## src/rtl/fetch_stage.sv

```systemverilog
// PC generation, single-outstanding instruction fetch and the IF/ID pipeline register.
// Fetched words are delivered straight to IF/ID, or parked in hold_q while decode is blocked.
module fetch_stage #(
    parameter int unsigned       DWIDTH   = 32,
    parameter int unsigned       AWIDTH   = 32,
    parameter logic [AWIDTH-1:0] BASEADDR = 32'h0100_0000,
    parameter logic [DWIDTH-1:0] NOP      = 32'h0000_0013
) (
    input  logic              clk,
    input  logic              rst_n,
    input  logic              stall_if,
    input  logic              ifid_wren,
    input  logic              ifid_flush,
    input  logic              redirect_valid,
    input  logic [AWIDTH-1:0] redirect_pc,
    output logic              imem_req_valid,
    input  logic              imem_req_ready,
    output logic [AWIDTH-1:0] imem_req_addr,
    input  logic              imem_rsp_valid,
    input  logic [DWIDTH-1:0] imem_rsp_data,
    output logic [AWIDTH-1:0] f_pc,
    output logic [DWIDTH-1:0] f_insn,
    output logic [AWIDTH-1:0] d_pc,
    output logic [DWIDTH-1:0] d_insn,
    output logic              d_valid,
    output logic              fetch_misaligned
);

    typedef enum logic [1:0] {
        S_REQ  = 2'd0,
        S_WAIT = 2'd1,
        S_HOLD = 2'd2
    } state_t;

    state_t            state_q, state_d;
    logic [AWIDTH-1:0] pc_q, pc_d;
    logic              stale_q, stale_d;
    logic [DWIDTH-1:0] hold_q, hold_d;
    logic [AWIDTH-1:0] d_pc_q, d_pc_d;
    logic [DWIDTH-1:0] d_insn_q, d_insn_d;
    logic              d_valid_q, d_valid_d;
    logic              mis_q, mis_d;

    logic              deliver_ok;
    logic              deliver;
    logic [DWIDTH-1:0] deliver_word;

    assign deliver_ok = ifid_wren & ~stall_if & ~ifid_flush;

    always_comb begin
        state_d      = state_q;
        pc_d         = pc_q;
        stale_d      = stale_q;
        hold_d       = hold_q;
        d_pc_d       = d_pc_q;
        d_insn_d     = d_insn_q;
        d_valid_d    = d_valid_q;
        mis_d        = 1'b0;
        deliver      = 1'b0;
        deliver_word = hold_q;

        if (redirect_valid) begin
            pc_d   = {redirect_pc[AWIDTH-1:2], 2'b00};
            mis_d  = |redirect_pc[1:0];
            hold_d = NOP;
            // A word still in flight belongs to the old path: mark it so it is dropped on arrival.
            if (state_q == S_WAIT && !imem_rsp_valid) begin
                stale_d = 1'b1;
            end else begin
                state_d = S_REQ;
                stale_d = 1'b0;
            end
        end else begin
            case (state_q)
                S_REQ: begin
                    if (imem_req_ready) state_d = S_WAIT;
                end
                S_WAIT: begin
                    if (imem_rsp_valid) begin
                        if (stale_q) begin
                            stale_d = 1'b0;
                            state_d = S_REQ;
                        end else if (deliver_ok) begin
                            deliver      = 1'b1;
                            deliver_word = imem_rsp_data;
                            state_d      = S_REQ;
                        end else begin
                            hold_d  = imem_rsp_data;
                            state_d = S_HOLD;
                        end
                    end
                end
                S_HOLD: begin
                    if (deliver_ok) begin
                        deliver      = 1'b1;
                        deliver_word = hold_q;
                        state_d      = S_REQ;
                    end
                end
                default: state_d = S_REQ;
            endcase
        end

        if (deliver) pc_d = pc_q + AWIDTH'(4);

        if (ifid_flush) begin
            d_insn_d  = NOP;
            d_valid_d = 1'b0;
        end else if (deliver) begin
            d_pc_d    = pc_q;
            d_insn_d  = deliver_word;
            d_valid_d = 1'b1;
        end
    end

    always_ff @(posedge clk or negedge rst_n) begin
        if (!rst_n) begin
            state_q   <= S_REQ;
            pc_q      <= BASEADDR;
            stale_q   <= 1'b0;
            hold_q    <= NOP;
            d_pc_q    <= BASEADDR;
            d_insn_q  <= NOP;
            d_valid_q <= 1'b0;
            mis_q     <= 1'b0;
        end else begin
            state_q   <= state_d;
            pc_q      <= pc_d;
            stale_q   <= stale_d;
            hold_q    <= hold_d;
            d_pc_q    <= d_pc_d;
            d_insn_q  <= d_insn_d;
            d_valid_q <= d_valid_d;
            mis_q     <= mis_d;
        end
    end

    // Only a fresh, non-stale response or the parked word is visible to the hazard unit.
    always_comb begin
        f_insn = NOP;
        case (state_q)
            S_WAIT:  if (imem_rsp_valid && !stale_q) f_insn = imem_rsp_data;
            S_HOLD:  f_insn = hold_q;
            default: f_insn = NOP;
        endcase
    end

    assign imem_req_valid   = rst_n & (state_q == S_REQ);
    assign imem_req_addr    = pc_q;
    assign f_pc             = pc_q;
    assign d_pc             = d_pc_q;
    assign d_insn           = d_insn_q;
    assign d_valid          = d_valid_q;
    assign fetch_misaligned = mis_q;

endmodule
```

## config.mk

```make
export PLATFORM = ihp-sg13g2
export DESIGN_NAME = fetch_stage
export DESIGN_NICKNAME = d
export VERILOG_FILES = /design/src/rtl/fetch_stage.sv
export SDC_FILE = /design/constraint.sdc
export NUM_CORES = 1
export LEC_CHECK = 0
export BUFFER_PORTS_ARGS = -buffer_cell sg13g2_buf_2
export CORE_MARGIN = 20
export CORE_UTILIZATION = 52
export CTS_CLUSTER_DIAMETER = 50
export DETAILED_ROUTE_END_ITERATION = 8
export PLACE_DENSITY = 0.82
export SETUP_SLACK_MARGIN = 0.3
export SLEW_MARGIN = 30
export SYNTH_ARGS = -nofsm -noshare
export SYNTH_HDL_FRONTEND = slang
export SYNTH_SLANG_ARGS = --single-unit
export TNS_END_PERCENT = 10
```

## constraint.sdc

```tcl
create_clock -name clk -period 2 [get_ports clk]
set_input_delay 0.6 -clock clk [delete_from_list [all_inputs] [get_ports clk]]
set_output_delay 0.6 -clock clk [all_outputs]
set_load 0.01 [all_outputs]
```

## ihp-sg13g2_excerpts/config.mk

```make
# From ihp-sg13g2/config.mk (excerpt)
# The design's config.mk overrides what is set with ?=.
export DONT_USE_CELLS += \
sg13g2_lgcp_1 \
sg13g2_sighold \
sg13g2_slgcp_1 \
sg13g2_dfrbp_2
export CORE_MARGIN ?= 17.5
export PLACE_DENSITY ?= 0.65
export MIN_ROUTING_LAYER    ?= Metal2
export MAX_ROUTING_LAYER    ?= Metal5
```

## ihp-sg13g2_excerpts/tech.lef

```lef
# From ihp-sg13g2/lef/sg13g2_tech.lef (excerpt)
LAYER Metal2
  TYPE ROUTING ;
  DIRECTION VERTICAL ;
  PITCH 0.48 ;
  WIDTH 0.20 ;
END Metal2
LAYER Metal3
  TYPE ROUTING ;
  DIRECTION HORIZONTAL ;
  PITCH 0.42 ;
  WIDTH 0.20 ;
END Metal3
LAYER Metal4
  TYPE ROUTING ;
  DIRECTION VERTICAL ;
  PITCH 0.48 ;
  WIDTH 0.20 ;
END Metal4
LAYER Metal5
  TYPE ROUTING ;
  DIRECTION HORIZONTAL ;
  PITCH 0.42 ;
  WIDTH 0.20 ;
END Metal5
# From ihp-sg13g2/lef/sg13g2_stdcell.lef (excerpt)
SITE CoreSite
  CLASS CORE ;
  SIZE 0.48 BY 3.78 ;
END CoreSite
```

## ihp-sg13g2_excerpts/setRC.tcl

```tcl
# From ihp-sg13g2/setRC.tcl (excerpt)
# Resistance in kohm and capacitance in pF, per um of wire. Final timing uses extracted values instead.
set_layer_rc -layer Metal2 -resistance 2.53519E-03 -capacitance 1.69121E-04
set_layer_rc -layer Metal3 -resistance 1.54329E-03 -capacitance 1.82832E-04
set_layer_rc -layer Metal4 -resistance 6.31424E-04 -capacitance 1.66454E-04
set_layer_rc -layer Metal5 -resistance 6.84051E-04 -capacitance 8.57431E-05
set_wire_rc -signal -resistance 2.07259E-03 -capacitance 1.73072E-04
set_wire_rc -clock -resistance 2.48603E-03 -capacitance 1.44812E-04
```

## ihp-sg13g2_excerpts/cells.lib

```liberty
/* Parts of the Liberty data used for synthesis and timing (excerpt, values as in the source). It
   holds, for a selection of cell families, the type with the most total area after synthesis (run
   1). Some cells of the worst setup path after layout (run 1) are included. Some of that path's
   arcs have their delay table, with only the index points near the path's slews and loads. Where
   several tables fit an arc's edges, the slowest sets its delay; tables that set no delay on this
   path are left out. Other cells, attributes and tables are omitted. */
/* ihp-sg13g2/lib/sg13g2_stdcell_typ_1p20V_25C.lib */
library (sg13g2_stdcell_typ_1p20V_25C) {
  delay_model : table_lookup;
  capacitive_load_unit (1,pf);
  leakage_power_unit : "1pW";
  time_unit : "1ns";
  voltage_unit : "1V";
  input_threshold_pct_fall : 50;
  input_threshold_pct_rise : 50;
  nom_temperature : 25;
  nom_voltage : 1.2;
  output_threshold_pct_fall : 50;
  output_threshold_pct_rise : 50;
  slew_lower_threshold_pct_fall : 20;
  slew_lower_threshold_pct_rise : 20;
  slew_upper_threshold_pct_fall : 80;
  slew_upper_threshold_pct_rise : 80;
  operating_conditions (sg13g2_stdcell_typ_1p20V_25C) {
    process : 1;
    temperature : 25;
    voltage : 1.2;
  }
  lu_table_template (TIMING_DELAY_7x7ds1) {
    variable_1 : input_net_transition;
    variable_2 : total_output_net_capacitance;
  }
  cell (sg13g2_a22oi_1) {
    area : 10.8486;
    cell_leakage_power : 138.865;
    pin (Y) {
      direction : "output";
      function : "!((A1*A2)+(B1*B2))";
      timing () {
        related_pin : "B2";
        timing_sense : negative_unate;
        timing_type : combinational;
        when : "(A1 * !A2)";
        cell_fall (TIMING_DELAY_7x7ds1) {
          index_1 ("0.0186, 0.0966");
          index_2 ("0.001, 0.0234, 0.039");
          values ( \
            "0.0346027, 0.128508, 0.192537", \
            "0.0598503, 0.170419, 0.23514" \
          );
        }
      }
    }
    pin (A1) {
      direction : "input";
      capacitance : 0.00310361;
    }
    pin (A2) {
      direction : "input";
      capacitance : 0.00309569;
    }
    pin (B1) {
      direction : "input";
      capacitance : 0.00303787;
    }
    pin (B2) {
      direction : "input";
      capacitance : 0.00301539;
    }
  }
  cell (sg13g2_buf_1) {
    area : 7.2576;
    cell_leakage_power : 110.317;
    pin (X) {
      direction : "output";
      function : "A";
    }
    pin (A) {
      direction : "input";
      capacitance : 0.00226339;
    }
  }
  cell (sg13g2_buf_16) {
    area : 45.36;
    pin (X) {
      direction : "output";
      function : "A";
      timing () {
        related_pin : "A";
        timing_sense : positive_unate;
        timing_type : combinational;
        cell_rise (TIMING_DELAY_7x7ds1) {
          index_1 ("0.0186, 0.0966, 0.174");
          index_2 ("0.001, 0.3744");
          values ( \
            "0.0559696, 0.129942", \
            "0.09361, 0.168776", \
            "0.118026, 0.195208" \
          );
        }
      }
    }
    pin (A) {
      direction : "input";
      capacitance : 0.0170499;
    }
  }
  cell (sg13g2_buf_2) {
    area : 9.072;
    pin (X) {
      direction : "output";
      function : "A";
      timing () {
        related_pin : "A";
        timing_sense : positive_unate;
        timing_type : combinational;
        cell_rise (TIMING_DELAY_7x7ds1) {
          index_1 ("0.0186, 0.0966");
          index_2 ("0.001, 0.0468");
          values ( \
            "0.0560683, 0.126202", \
            "0.0935084, 0.164723" \
          );
        }
      }
    }
    pin (A) {
      direction : "input";
      capacitance : 0.00261926;
    }
  }
  cell (sg13g2_buf_8) {
    area : 23.5872;
    pin (X) {
      direction : "output";
      function : "A";
      timing () {
        related_pin : "A";
        timing_sense : positive_unate;
        timing_type : combinational;
        cell_rise (TIMING_DELAY_7x7ds1) {
          index_1 ("0.0186, 0.0966");
          index_2 ("0.001, 0.1872");
          values ( \
            "0.0558704, 0.128711", \
            "0.0936785, 0.167695" \
          );
        }
      }
    }
    pin (A) {
      direction : "input";
      capacitance : 0.00856578;
    }
  }
  cell (sg13g2_dfrbpq_1) {
    area : 48.9888;
    cell_leakage_power : 510.516;
    pin (Q) {
      direction : "output";
      function : "IQ";
    }
    pin (CLK) {
      direction : "input";
      capacitance : 0.00276968;
    }
    pin (D) {
      direction : "input";
      capacitance : 0.00141962;
    }
    pin (RESET_B) {
      direction : "input";
      capacitance : 0.00508666;
    }
    ff (IQ,IQN) {
      clear : "RESET_B'";
      clocked_on : "CLK";
      next_state : "D";
    }
  }
  cell (sg13g2_inv_1) {
    area : 5.4432;
    cell_leakage_power : 63.0032;
    pin (Y) {
      direction : "output";
      function : "!(A)";
      timing () {
        related_pin : "A";
        timing_sense : negative_unate;
        timing_type : combinational;
        cell_rise (TIMING_DELAY_7x7ds1) {
          index_1 ("0.0186, 0.0966");
          index_2 ("0.001, 0.0234");
          values ( \
            "0.0205647, 0.0848969", \
            "0.0398334, 0.127379" \
          );
        }
      }
    }
    pin (A) {
      direction : "input";
      capacitance : 0.00286745;
    }
  }
  cell (sg13g2_nand2_1) {
    area : 7.2576;
    cell_leakage_power : 81.2456;
    pin (Y) {
      direction : "output";
      function : "!(A*B)";
    }
    pin (A) {
      direction : "input";
      capacitance : 0.00288593;
    }
    pin (B) {
      direction : "input";
      capacitance : 0.00297812;
    }
  }
  cell (sg13g2_nand3b_1) {
    area : 12.7008;
    pin (Y) {
      direction : "output";
      function : "!(!A_N*B*C)";
      timing () {
        related_pin : "B";
        timing_sense : negative_unate;
        timing_type : combinational;
        cell_fall (TIMING_DELAY_7x7ds1) {
          index_1 ("0.0186, 0.0966");
          index_2 ("0.001, 0.0234");
          values ( \
            "0.0562315, 0.19242", \
            "0.0810279, 0.225939" \
          );
        }
      }
    }
    pin (A_N) {
      direction : "input";
      capacitance : 0.00222256;
    }
    pin (B) {
      direction : "input";
      capacitance : 0.00297309;
    }
    pin (C) {
      direction : "input";
      capacitance : 0.00298984;
    }
  }
  cell (sg13g2_nor2_2) {
    area : 10.8864;
    pin (Y) {
      direction : "output";
      function : "!(A+B)";
      timing () {
        related_pin : "B";
        timing_sense : negative_unate;
        timing_type : combinational;
        cell_rise (TIMING_DELAY_7x7ds1) {
          index_1 ("0.0966, 0.174");
          index_2 ("0.001, 0.0234, 0.039");
          values ( \
            "0.0515849, 0.133242, 0.179925", \
            "0.062146, 0.161613, 0.212425" \
          );
        }
      }
    }
    pin (A) {
      direction : "input";
      capacitance : 0.00580332;
    }
    pin (B) {
      direction : "input";
      capacitance : 0.00560432;
    }
  }
}
```

Word level (Yosys, flattened, before mapping)
Index checks and enable logic that the tools add are counted.
{ "word_totals": {"regBits": 133, "in_bits": 72, "output_inout_bits": 163, "wordCells": 72} }
{ "op_classes": {"add_sub_neg": 1, "n_eq_ne": 8, "n_mux": 36, "bitwise_logic": 5, "reduce_logical": 14} }
{ "op_table": {"columns": ["operator", "count"], "rows": [
  ["$mux W32", 15],
  ["$pmux W32 S2", 1],
  ["$add A32 B3 Y32 const B", 1],
  ["$mux W2", 7],
  ["$mux W1", 11],
  ["$ne A3 B3 Y1 const B", 3],
  ["$reduce_and A4 Y1", 2],
  ["$reduce_bool A2 Y1", 4],
  ["$ne A2 B2 Y1 const B", 3],
  ["$pmux W2 S3", 1],
  ["$reduce_and A2 Y1", 2],
  ["$and A1 B1 Y1", 3],
  ["$eq A2 B1 Y1 const B", 1],
  ["$eq A2 B2 Y1 const B", 1],
  ["$logic_and A1 B1 Y1", 2],
  ["$logic_not A1 Y1", 2],
  ["$logic_not A2 Y1", 1],
  ["$not A1 Y1", 2],
  ["$pmux W1 S2", 1],
  ["$reduce_or A2 Y1", 1]
]} }

Longest topological paths before layout
Gate-level depths: netlist (run 1).
{ "depth": {"ltp_word": 10, "ltp_mapped": 9} }

Least setup slack after synthesis (run 1)
OpenSTA, ideal clock, no wires.
{ "synth_path": {"kind": "input -> output", "startpoint": "in imem_rsp_valid", "endpoint": "out f_insn[10]", "arrival_ns": 1.198, "required_time_ns": 1.400, "slack_ns": 0.202, "path_stages": 6, "path_buffers": 2, "path_cell_list": "nand3b_1 nor2_1 buf_2 buf_1 a22oi_1 inv_1"} }
{ "synth_between": {"elab_chain_len": 3} }
{ "synth_rtl": {"columns": ["element", "line", "source"], "rows": [
  ["from (decl)", "19", "input logic imem_rsp_valid,"],
  ["$logic_and A1 B1 Y1", "142", "S_WAIT: if (imem_rsp_valid && !stale_q) f_insn = imem_rsp_data;"],
  ["$mux W32", "142", null],
  ["$pmux W32 S2", "141", "case (state_q)"],
  ["to (decl)", "22", "output logic [DWIDTH-1:0] f_insn,"]
]} }
No other way between the ends.

Worst setup path in the final report (run 1)
{ "layout_path": {"startpoint": "in imem_rsp_valid", "endpoint": "out f_insn[7]"} }
Same word-level chain as after synthesis.

Cells and area after synthesis (run 1), for the excerpt's cell types
{ "synth_cells_by_type": {"columns": ["cell_type", "count", "total_area_um2"], "rows": [
  ["dfrbpq_1", 129, 6319.6],
  ["a22oi_1", 100, 1084.9],
  ["nand2_1", 110, 798.3],
  ["inv_1", 83, 451.8],
  ["buf_1", 59, 428.2],
  ["buf_8", 7, 165.1],
  ["buf_2", 18, 163.3],
  ["nand3b_1", 3, 38.1],
  ["nor2_2", 1, 10.9],
  ["types not in the excerpt (27)", 210, 2286.1],
  ["all cells", 720, 11746.3]
]} }

Worst setup path after layout (run 1), arc by arc
Loads are pin plus wire capacitance. Wire resistance can move a delay away from a plain table lookup.
{ "layout_launch": {"kind": "input -> output", "input_arrival_ns": 0.6000} }
{ "layout_arcs": {"columns": ["cell_type", "arc", "edges", "input_wire_delay_ns", "in_slew_ns", "fanout", "load_cap_pF", "cell_delay_ns"], "rows": [
  ["buf_16", "A to X", "rise to rise", 0.0008, 0.0015, 2, 0.0087, 0.0492],
  ["nand3b_1", "B to Y", "rise to fall", 0.0001, 0.0154, 2, 0.0089, 0.1029],
  ["nor2_2", "B to Y", "fall to rise", 0.0000, 0.0985, 1, 0.0139, 0.0990],
  ["buf_8", "A to X", "rise to rise", 0.0002, 0.0835, 7, 0.0976, 0.1247],
  ["buf_16", "A to X", "rise to rise", 0.0013, 0.0615, 8, 0.0418, 0.0846],
  ["a22oi_1", "B2 to Y", "rise to fall", 0.0008, 0.0258, 1, 0.0066, 0.0607],
  ["inv_1", "A to Y", "fall to rise", 0.0001, 0.0700, 1, 0.0036, 0.0425],
  ["buf_2", "A to X", "rise to rise", 0.0000, 0.0325, 1, 0.0134, 0.0817]
]} }
{ "layout_capture": {"arrival_ns": 1.2487, "required_time_ns": 1.4000, "slack_ns": 0.1513} }

==> results of run 1 <==
## area by class of cell
cell class / count / area [µm²]
Clock inverter: 1 / 5.443
Timing Repair Buffer: 327 / 3034
Tie cell: 6 / 43.55
Clock buffer: 49 / 1504
Multi-Input combinational cell: 419 / 4164
Inverter: 83 / 451.8
Sequential cell: 129 / 6323
Fill cell: 1046 / 6552
## cells in the final DEF (no fill, tap or decap), drive strengths merged
master / n
a21o: 6
a21oi: 13
a221oi: 1
a22oi: 100
and2: 8
and3: 1
and4: 2
buf: 376
dfrbpq: 129
inv: 84
mux2: 26
nand2: 111
nand2b: 8
nand3: 20
nand3b: 3
nand4: 13
nor2: 20
nor2b: 11
nor3: 12
nor4: 4
o21ai: 41
or2: 5
or3: 7
or4: 1
tielo: 6
xnor2: 2
xor2: 4
## state kept, by name, indices dropped and copies added (netlist names)
signal	cells
d_valid	1
hold_q	32
stale_q	1
fetch_misaligned	1
d_pc	30
f_pc	30
state_q	2
d_insn	32
## metal layers
| metal | routed length, µm | share of wire [%] |
|---|---|---|
| Metal5 | 0 | 0 |
| Metal4 | 1193 | 4.0 |
| Metal3 | 12540 | 43 |
| Metal2 | 15740 | 53 |
## worst min path at each step
| stage | cells past startpoint | endpoint | from | slack (ps) |
|---|---|---|---|---|
| floorplan | 2 | d_insn[0] | d_insn[0] | 260 |
| global placement | 2 | d_insn[8] | d_insn[8] | 270 |
| detailed placement | 2 | d_insn[13] | d_insn[13] | 270 |
| CTS | 2 | d_insn[13] | d_insn[13] | 280 |
| global route | 2 | d_insn[19] | d_insn[19] | 290 |
| finish | 2 | d_insn[26] | d_insn[26] | 280 |
## power by group
part | total (µW) | switching [µW] | internal (µW)
clock network | 3310 | 940 | 2370
registers | 3910 | 122 | 3790
logic | 752 | 398 | 354
total | 7970 | 1460 | 6510
## logic make-up after synthesis
group / count (synthesis)
other cells: 1
simple gates: 226
mux: 26
buf+inv: 171
compound gates: 161
flops: 129
xor+xnor: 6
## through the flow
stage	TNS (ps)	instance area, µm²	total power, µW	utilization, %	cells
2_1_floorplan	0	11840	4270	-	725
3_3_place_gp	-1254	13780	4631	62.41	960
3_5_place_dp	-1040	13780	4654	62.41	960
4_1_cts	0	15500	7981	70.18	1013
5_1_grt	0	15530	8191	70.32	1014
6_report	0	15530	7971	70.32	1014
## what timing repair did
| item | in CTS | in global routing |
|---|---|---|
| endpoints found under the hold margin | 0 | 0 |
| setup endpoints to repair | 33 | 87 |
| resized for setup | 19 | 2 |
| pin swaps | 2 | 1 |
| setup buffers | 3 | 1 |
## worst max-delay path, cell delays in order
cell	delay [ps]
buf_16	50
nand3b_1	100
nor2_2	100
buf_8	120
buf_16	80
a22oi_1	60
inv_1	40
buf_2	80
==> out/summary.txt, run 1 <==
First-pass GRT wire length - 44480 µm
Total track usage - 10.70%
Post-route DRC - 0
Area share of the largest cell type after synthesis - 53.80%
Most frequent cell after synthesis - dfrbpq_1
Ys Warns - 1
Reg2Reg Setup Slack - 360 ps
Synth-to-Final Area Change - 32.13%
Cell taking the most area after synthesis - dfrbpq_1
Post-route ant nets - 0
Final Max Tran Viols - 0
Total core area - 22080 µm²
Setup crit end - f_insn[7]
Grt total ovfl - 0
GRT busiest layer - Metal2
Initial core utilization - 53.22%
Xor and xnor area share after synthesis - 0.7414%
Post-Place Worst Slack - -93.45 ps
Post-detail-place hpwl - 22760 µm
Final setup violating endpoints - 0
# Taps - 0
Sequential area share after synthesis - 53.80%
Worst Setup Start Kind - primary input
Crit path required time - 1400 ps
Diodes inserted - 0
Die height - 190.3 µm
Top FF cell, synth - dfrbpq_1
Final #Nets - 1087
Worst-Skew Late Latency - 370 ps
Die area - 36220 µm²
Metal2 Usage GRT - 27.76%
Worst hold-check path type - reg2reg
TritonRoute pass-1 iters - 4
Achievable frequency - 540.9 MHz
Final worst path period share - 92.44%
Worst Max-Slew Pin Slew - 707.1 ps
Hold slack - 277.2 ps
Final wirelength - 29470 µm
Post-Route Skew - 6.243 ps
Unrepaired setup endpoints after global routing - true
Clk sinks - 129
Outcome - finished with violations
GPL Wtd Cong - 0.5667
CP Class - in2out
I/O Pins - 235
Final Hold Viols - 0
VDD IR-drop max - 0.01015 V
Largest family of logic cells by synthesized area - simple AND/OR/NAND/NOR gates
Max-cap violations - 0
Critical path launch point - imem_rsp_valid
Mux contribution to synthesized area - 4.062%
R2r startpoint - state_q[1]
Mean post-synth cell area - 16.32 µm²
Failing checks - fanout limit
Initial antenna violation count - 0
Tmin final - 1849 ps
Library cells used by synthesis - 36
Starting DRT DRC Count - 477
Share of layout cells above drive strength 1 - 29.88%
CP Data Arrival Time - 1250 ps
Core Rows - 39
FF+latch count, synth - 129
Pwr per Cell Area - 513.4 nW/µm²
CP endpoint kind - primary output
Simple-gate area share of the yosys netlist - 16.33%
Post-synth top cells - dfrbpq_1, nand2_1, a22oi_1, inv_1, buf_1
Vias post-DR - 6188
Root buf cell - buf_8
GR Util Metal3 - 16.26%
LEAKAGE - 0.5313 µW
Slew HR - 71.80%
Setup WS post-layout - 151.3 ps
Synthesized area - 11750 µm²
Chip Width - 190.3 µm
Metal4 Track Usage GR - 0.1484%
Max-fanout violation count - 1
Vias/cell - 6.103
Reg2reg path depth - 6
Largest net degree at the start of global routing - 17
Clock slew at reported path FFs - 20 ps
CP Max Fanout - 8
Vias in the first global route - 6181
TritonCTS Buffers - 49
Wire per inst - 29.06 µm
Complex-gate fraction of the synthesized area - 14.23%
Htree depth - 5
I/O Buffers - 228
Hold_buf cts - 0
CTS tree - done
Clock Path Buffers - 3
Top cells by area, synth - dfrbpq_1, a22oi_1, nand2_1
RR Endpoint - hold_q[19]
Syn Inst Count - 720
Power figures use the tool's default switching activity.
==> inputs of run 2 (changes only) <==
- CORE_UTILIZATION: 52 -> 30
- PLACE_DENSITY: 0.82 -> unset
==> out/summary.txt, run 2 (synthesis results as in run 1) <==
Outcome - finished with violations
Failing checks - fanout limit
Core Rows - 51 (+31%)
Worst Max-Slew Pin Slew - 324.4 ps (-382.8 ps)
DP Cell Count - 961 (+0.10%)
Worst Setup Start Kind - primary input
CTS tree - done
Die area - 56600 µm² (+56%)
Clk sinks - 129 (unchanged)
Fin cells - 1037 (+2.3%)
First-pass GRT wire length - 47580 µm (+7.0%)
Post-Route Skew - 9.905 ps (+3.663 ps)
Crit path required time - 2250 ps (+850 ps)
Final wirelength - 31980 µm (+8.5%)
Total track usage - 7.332% (-3.4 points)
Metal4 wire length - 778 µm (-35%)
Chip Width - 237.9 µm (+25%)
Sw frac - 18.64% (+0.32 points)
CP endpoint kind - flip-flop
Hold_buf cts - 0 (unchanged)
Achievable frequency - 525.3 MHz (-2.9%)
Combinational share of power - 9.7% (+0.3 points)
Initial core utilization - 30.90% (-22 points)
Wire per inst - 30.83 µm (+6.1%)
Vias in the first global route - 6334 (+2.5%)
Setup TNS - 0 ps (unchanged)
Grt total ovfl - 0 (unchanged)
Clock slew at reported path FFs - 30 ps (about the same)
Starting DRT DRC Count - 357 (-25%)
I/O Pins - 235 (unchanged)
CP Class - in2reg
Fin area - 15920 µm² (+2.6%)
Metal2 wire length - 17130 µm (+8.9%)
Root buf cell - buf_8
Dpl cell area - 13890 µm² (+0.82%)
I/O Buffers - 228 (unchanged)
Initial antenna violation count - 0 (unchanged)
Total core area - 38030 µm² (+72%)
Reg power frac - 48.6% (-0.5 points)
LEAKAGE - 1.494 µW (+180%)
GPL Wtd Cong - 0.5611 (-0.99%)
Post-route DRC - 0 (unchanged)
Reg2Reg Setup Slack - 140 ps (-220 ps)
# Taps - 0 (unchanged)
Final worst path period share - 95.18% (+2.7 points)
Highest routed layer - Metal5
Worst hold-check path type - reg2reg
Largest net degree at the start of global routing - 17 (unchanged)
Final setup violating endpoints - 0 (unchanged)
Slew HR - 87.06% (+15 points)
Htree depth - 5 (unchanged)
Final Max Tran Viols - 0 (unchanged)
Post-route ant nets - 0 (unchanged)
Worst-Skew Late Latency - 370 ps (about the same)
Pwr per Cell Area - 504.4 nW/µm² (-1.8%)
Die height - 237.9 µm (+25%)
TritonRoute pass-1 iters - 4 (unchanged)
Max-cap violations - 0 (unchanged)
TritonCTS Buffers - 49 (unchanged)
Clock Path Buffers - 3 (unchanged)
Vias post-DR - 6101 (-1.4%)
WL Metal3 - 14060 µm (+12%)
Clock power share - 41.7% (+0.2 points)
Tmin final - 1904 ps (+54.83 ps)
VDD IR-drop max - 0.008734 V (-14%)
Switching power - 1497 µW (+2.5%)
Diodes inserted - 0 (unchanged)
Synth-to-Final Area Change - 35.52%
Commonest non-fill, non-tap cell in the layout - buf_2
P_int - 6533 µW (+0.35%)
CP Data Arrival Time - 2160 ps (+910 ps)
Final Hold Viols - 0 (unchanged)
Share of layout cells above drive strength 1 - 31.15% (+1.3 points)
Vias/cell - 5.883 (-3.6%)
Max-fanout violation count - 1 (unchanged)
Unrepaired setup endpoints after global routing - true
Post-detail-place hpwl - 24830 µm (+9.1%)
Commonest cells after routing, fill and taps aside - buf_2, dfrbpq_1, nand2_1
Final #Nets - 1110 (+2.1%)
CP Max Fanout - 8 (unchanged)
## run 2: power groups by stage
stage | clock [µW] | combinational (µW) | sequential [µW]
6_report | 3350 | 781 | 3900
5_1_grt | 3520 | 863 | 3930
4_1_cts | 3380 | 772 | 3910
3_5_place_dp | 0 | 739 | 3930
3_3_place_gp | 0 | 727 | 3930
2_1_floorplan | 0 | 332 | 3940
## run 2: what timing repair did
| item | 4_1_cts | 5_1_grt |
|---|---|---|
| gates cloned | 0 | 0 |
| gates resized for setup | 21 | 20 |
| setup endpoints to repair | 32 | 151 |
| setup buffers | 9 | 17 |
| pin swaps | 2 | 4 |
## run 2: cell type report
type | count | area [µm²]
clock buffer | 49 | 1504
clock inverter | 1 | 5.443
fill | 2357 | 22110
inverter | 83 | 451.8
multi-input combinational | 419 | 4171
sequential | 129 | 6323
tie | 6 | 43.55
timing repair buffer | 350 | 3424
## run 2: worst paths after layout
path,start,end,cells past startpoint
worst min-delay path,d_insn[27],d_insn[27],2
min in group asynchronous,rst_n,hold_q[21],2
max in group asynchronous,rst_n,d_insn[9],4
worst max register to register,state_q[1],f_pc[31],16
worst min register to register,d_insn[27],d_insn[27],2
worst max-delay path,imem_rsp_valid,f_pc[31],17
## run 2: worst max-delay path, cell delays in order
cell      delay, ps
buf_8            50
nand3b_1        110
buf_1            90
buf_1            60
buf_1            60
buf_1            60
buf_1            60
buf_1            60
buf_1            60
buf_2            80
o21ai_1          90
buf_4           150
buf_1            80
nand4_1          90
buf_4           140
nor3_1          110
mux2_1          190
## run 2: through the flow
| step | setup slack (ps) | utilization [%] | total power (µW) | hold WS [ps] |
|---|---|---|---|---|
| floorplan | 272.2 | - | 4270 | 260.5 |
| global placement | 56.06 | 36.53 | 4654 | 270.0 |
| detailed placement | 31.11 | 36.53 | 4668 | 273.6 |
| CTS | 107.0 | 41.15 | 8057 | 280.6 |
| global route | 21.18 | 41.87 | 8313 | 286.9 |
| finish | 96.43 | 41.87 | 8031 | 275.3 |
## run 2: layer usage
layer   vias to the layer above  GRT usage (%)
Metal1                     3151              -
Metal3                      110          11.77
Metal2                     2838          18.23
Metal4                        2        0.01524
Metal5                        -              0
==> inputs of run 3 (changes only) <==
- CTS_BUF_LIST: unset -> sg13g2_buf_16
==> out/summary.txt, run 3 (synthesis results as in run 1) <==
Outcome - finished with violations
Failing checks - fanout limit
Hold Path Stages - 2 (unchanged)
Fin area - 16570 µm² (+4.0%)
Total track usage - 7.304% (-0.029 points)
Reg area - 6320 µm² (about the same)
CP max-delay cell - mux2_1
Worst Max-Slew Pin Slew - 325.7 ps (+1.346 ps)
Post-detail-place hpwl - 24830 µm (unchanged)
TritonRoute pass-1 iters - 4 (unchanged)
Multi-input logic area - 4168 µm² (about the same)
RR Endpoint - f_pc[31]
LEAKAGE - 1.477 µW (-1.2%)
Vias in the first global route - 6336 (+0.032%)
Vias/cell - 5.844 (-0.67%)
Pwr Total - 9385 µW (+17%)
Worst Setup Start Kind - primary input
Die height - 237.9 µm (unchanged)
Commonest non-fill, non-tap cell in the layout - buf_2
Root buf cell - buf_16
Post-Route Skew - 7.742 ps (-2.163 ps)
Metal2 Usage GRT - 18.09% (-0.14 points)
TritonCTS Buffers - 49 (unchanged)
Dpl cell area - 13890 µm² (unchanged)
Share of layout cells above drive strength 1 - 30.98% (-0.17 points)
CP Data Arrival Time - 2080 ps (-80 ps)
Pwr per Cell Area - 566.5 nW/µm² (+12%)
Final Hold Viols - 0 (unchanged)
Critical path, cell by cell - buf_8 > nand3b_1 > buf_1 > buf_1 > buf_1 > buf_1 > buf_1 > buf_1 > buf_2 > o21ai_1 > buf_4 > buf_1 > nand4_1 > buf_4 > nor3_1 > mux2_1
Htree depth - 5 (unchanged)
Slew HR - 87.01% (about the same)
Die area - 56600 µm² (unchanged)
First-pass GRT wire length - 47410 µm (-0.35%)
Worst-Skew Late Latency - 290 ps (-80 ps)
I/O Buffers - 228 (unchanged)
Most used cell, CP - buf_1
Tmin final - 1912 ps (+8.204 ps)
Starting DRT DRC Count - 298 (-17%)
Core Util, Final - 43.56% (+1.7 points)
CP endpoint kind - flip-flop
# Taps - 0 (unchanged)
Initial core utilization - 30.90% (unchanged)
Vias post-DR - 6037 (-1.0%)
GR Util Metal3 - 11.79% (+0.018 points)
Crit path required time - 2170 ps (-80 ps)
CTS tree - done
DP Cell Count - 961 (unchanged)
Clk sinks - 129 (unchanged)
Largest net degree at the start of global routing - 17 (unchanged)
Fill cells - 2298 (-2.5%)
Slowest stage delay, CP - 190 ps (about the same)
Worst hold-check path type - reg2reg
Final setup violating endpoints - 0 (unchanged)
Synth-to-Final Area Change - 40.98%
Reg2Reg Setup Slack - 180 ps (+40 ps)
R2r startpoint - state_q[0]
Final wirelength - 31810 µm (-0.52%)
Post-route ant nets - 0 (unchanged)
GPL Wtd Cong - 0.5611 (unchanged)
Clock Path Buffers - 3 (unchanged)
Commonest cells after routing, fill and taps aside - buf_2, dfrbpq_1, nand2_1
Setup TNS - 0 ps (unchanged)
Final #Nets - 1106 (-0.36%)
Metal4 Track Usage GR - 0% (-0.015 points)
Max-fanout violation count - 1 (unchanged)
Reg2reg path depth - 15 (-1)
Clock slew at reported path FFs - 20 ps (about the same)
I/O Pins - 235 (unchanged)
Max-cap violations - 0 (unchanged)
Post-route DRC - 0 (unchanged)
Final worst path period share - 95.59% (+0.41 points)
Achievable frequency - 523.1 MHz (-0.43%)
CP Class - in2reg
Hold_buf cts - 0 (unchanged)
Wire per inst - 30.79 µm (-0.13%)
Fin cells - 1033 (-0.39%)
CP Max Fanout - 8 (unchanged)
Total core area - 38030 µm² (unchanged)
Worst Hold End - d_insn[27]
VDD IR-drop max - 0.009008 V (+3.1%)
Final Max Tran Viols - 0 (unchanged)
GRT busiest layer - Metal2
Diodes inserted - 0 (unchanged)
Initial antenna violation count - 0 (unchanged)
Core Rows - 51 (unchanged)
Unrepaired setup endpoints after global routing - true
Chip Width - 237.9 µm (unchanged)
Hold wc startpoint - d_insn[27]
Grt total ovfl - 0 (unchanged)
[run 3: changes by cell type in the layout (fill, tap and decap cells not counted)]
cell      change
buf_16       +32
buf_1         -4
buf_4         +2
dfrbpq_2      -2
nor2b_2       -1
dfrbpq_1      +2
buf_8        -34
nor2b_1       +1
[run 3: final cells by class]
| type | count | area share (%) |
|---|---|---|
| tie | 6 | 0.2629 |
| sequential | 129 | 38.15 |
| clock buffer | 49 | 13.42 |
| inverter | 83 | 2.727 |
| clock inverter | 1 | 0.03286 |
| multi-input combinational | 419 | 25.16 |
| timing repair buffer | 346 | 20.25 |
[run 3: power breakdown]
part           internal [µW]  switching (µW)
clock network           3540            1170
registers               3790             116
logic                    367             400
total                   7700            1680
[run 3: worst max-delay path by stage]
stage	startpoint	slack, ps	to	depth (start not counted)
floorplan	imem_rsp_valid	270	f_insn[24]	6
global placement	imem_rsp_valid	60	f_insn[16]	8
detailed placement	imem_rsp_valid	30	f_insn[14]	8
CTS	imem_rsp_valid	110	f_insn[31]	8
global route	imem_rsp_valid	20	f_pc[31]	16
finish	imem_rsp_valid	90	f_pc[31]	16
[run 3: worst max-delay path, delay by kind of cell]
family,cells,cell delay [ps]
buffers and inverters,11,890
multiplexers,1,190
AO/OA/AOI/OAI,1,90
AND/OR/NAND/NOR,3,310
[run 3: timing repair]
item                       CTS  global route
setup endpoints to repair   32           151
cloned                       0             0
setup buffers                7            15
pin swaps                    2             0
resized for setup           17            18
[run 3: stage by stage]
step	hold slack (ps)	setup WS [ps]
global placement	270.0	56.06
floorplan	260.5	272.2
detailed placement	273.6	31.11
finish	275.7	88.22
global route	285.8	24.50
CTS	279.6	106.0
[run 3: metal layers]
metal   share of wire, %  wire length (µm)
Metal2                54             17180
Metal3                44             14050
Metal4               1.8               585
Metal5                 0                 0
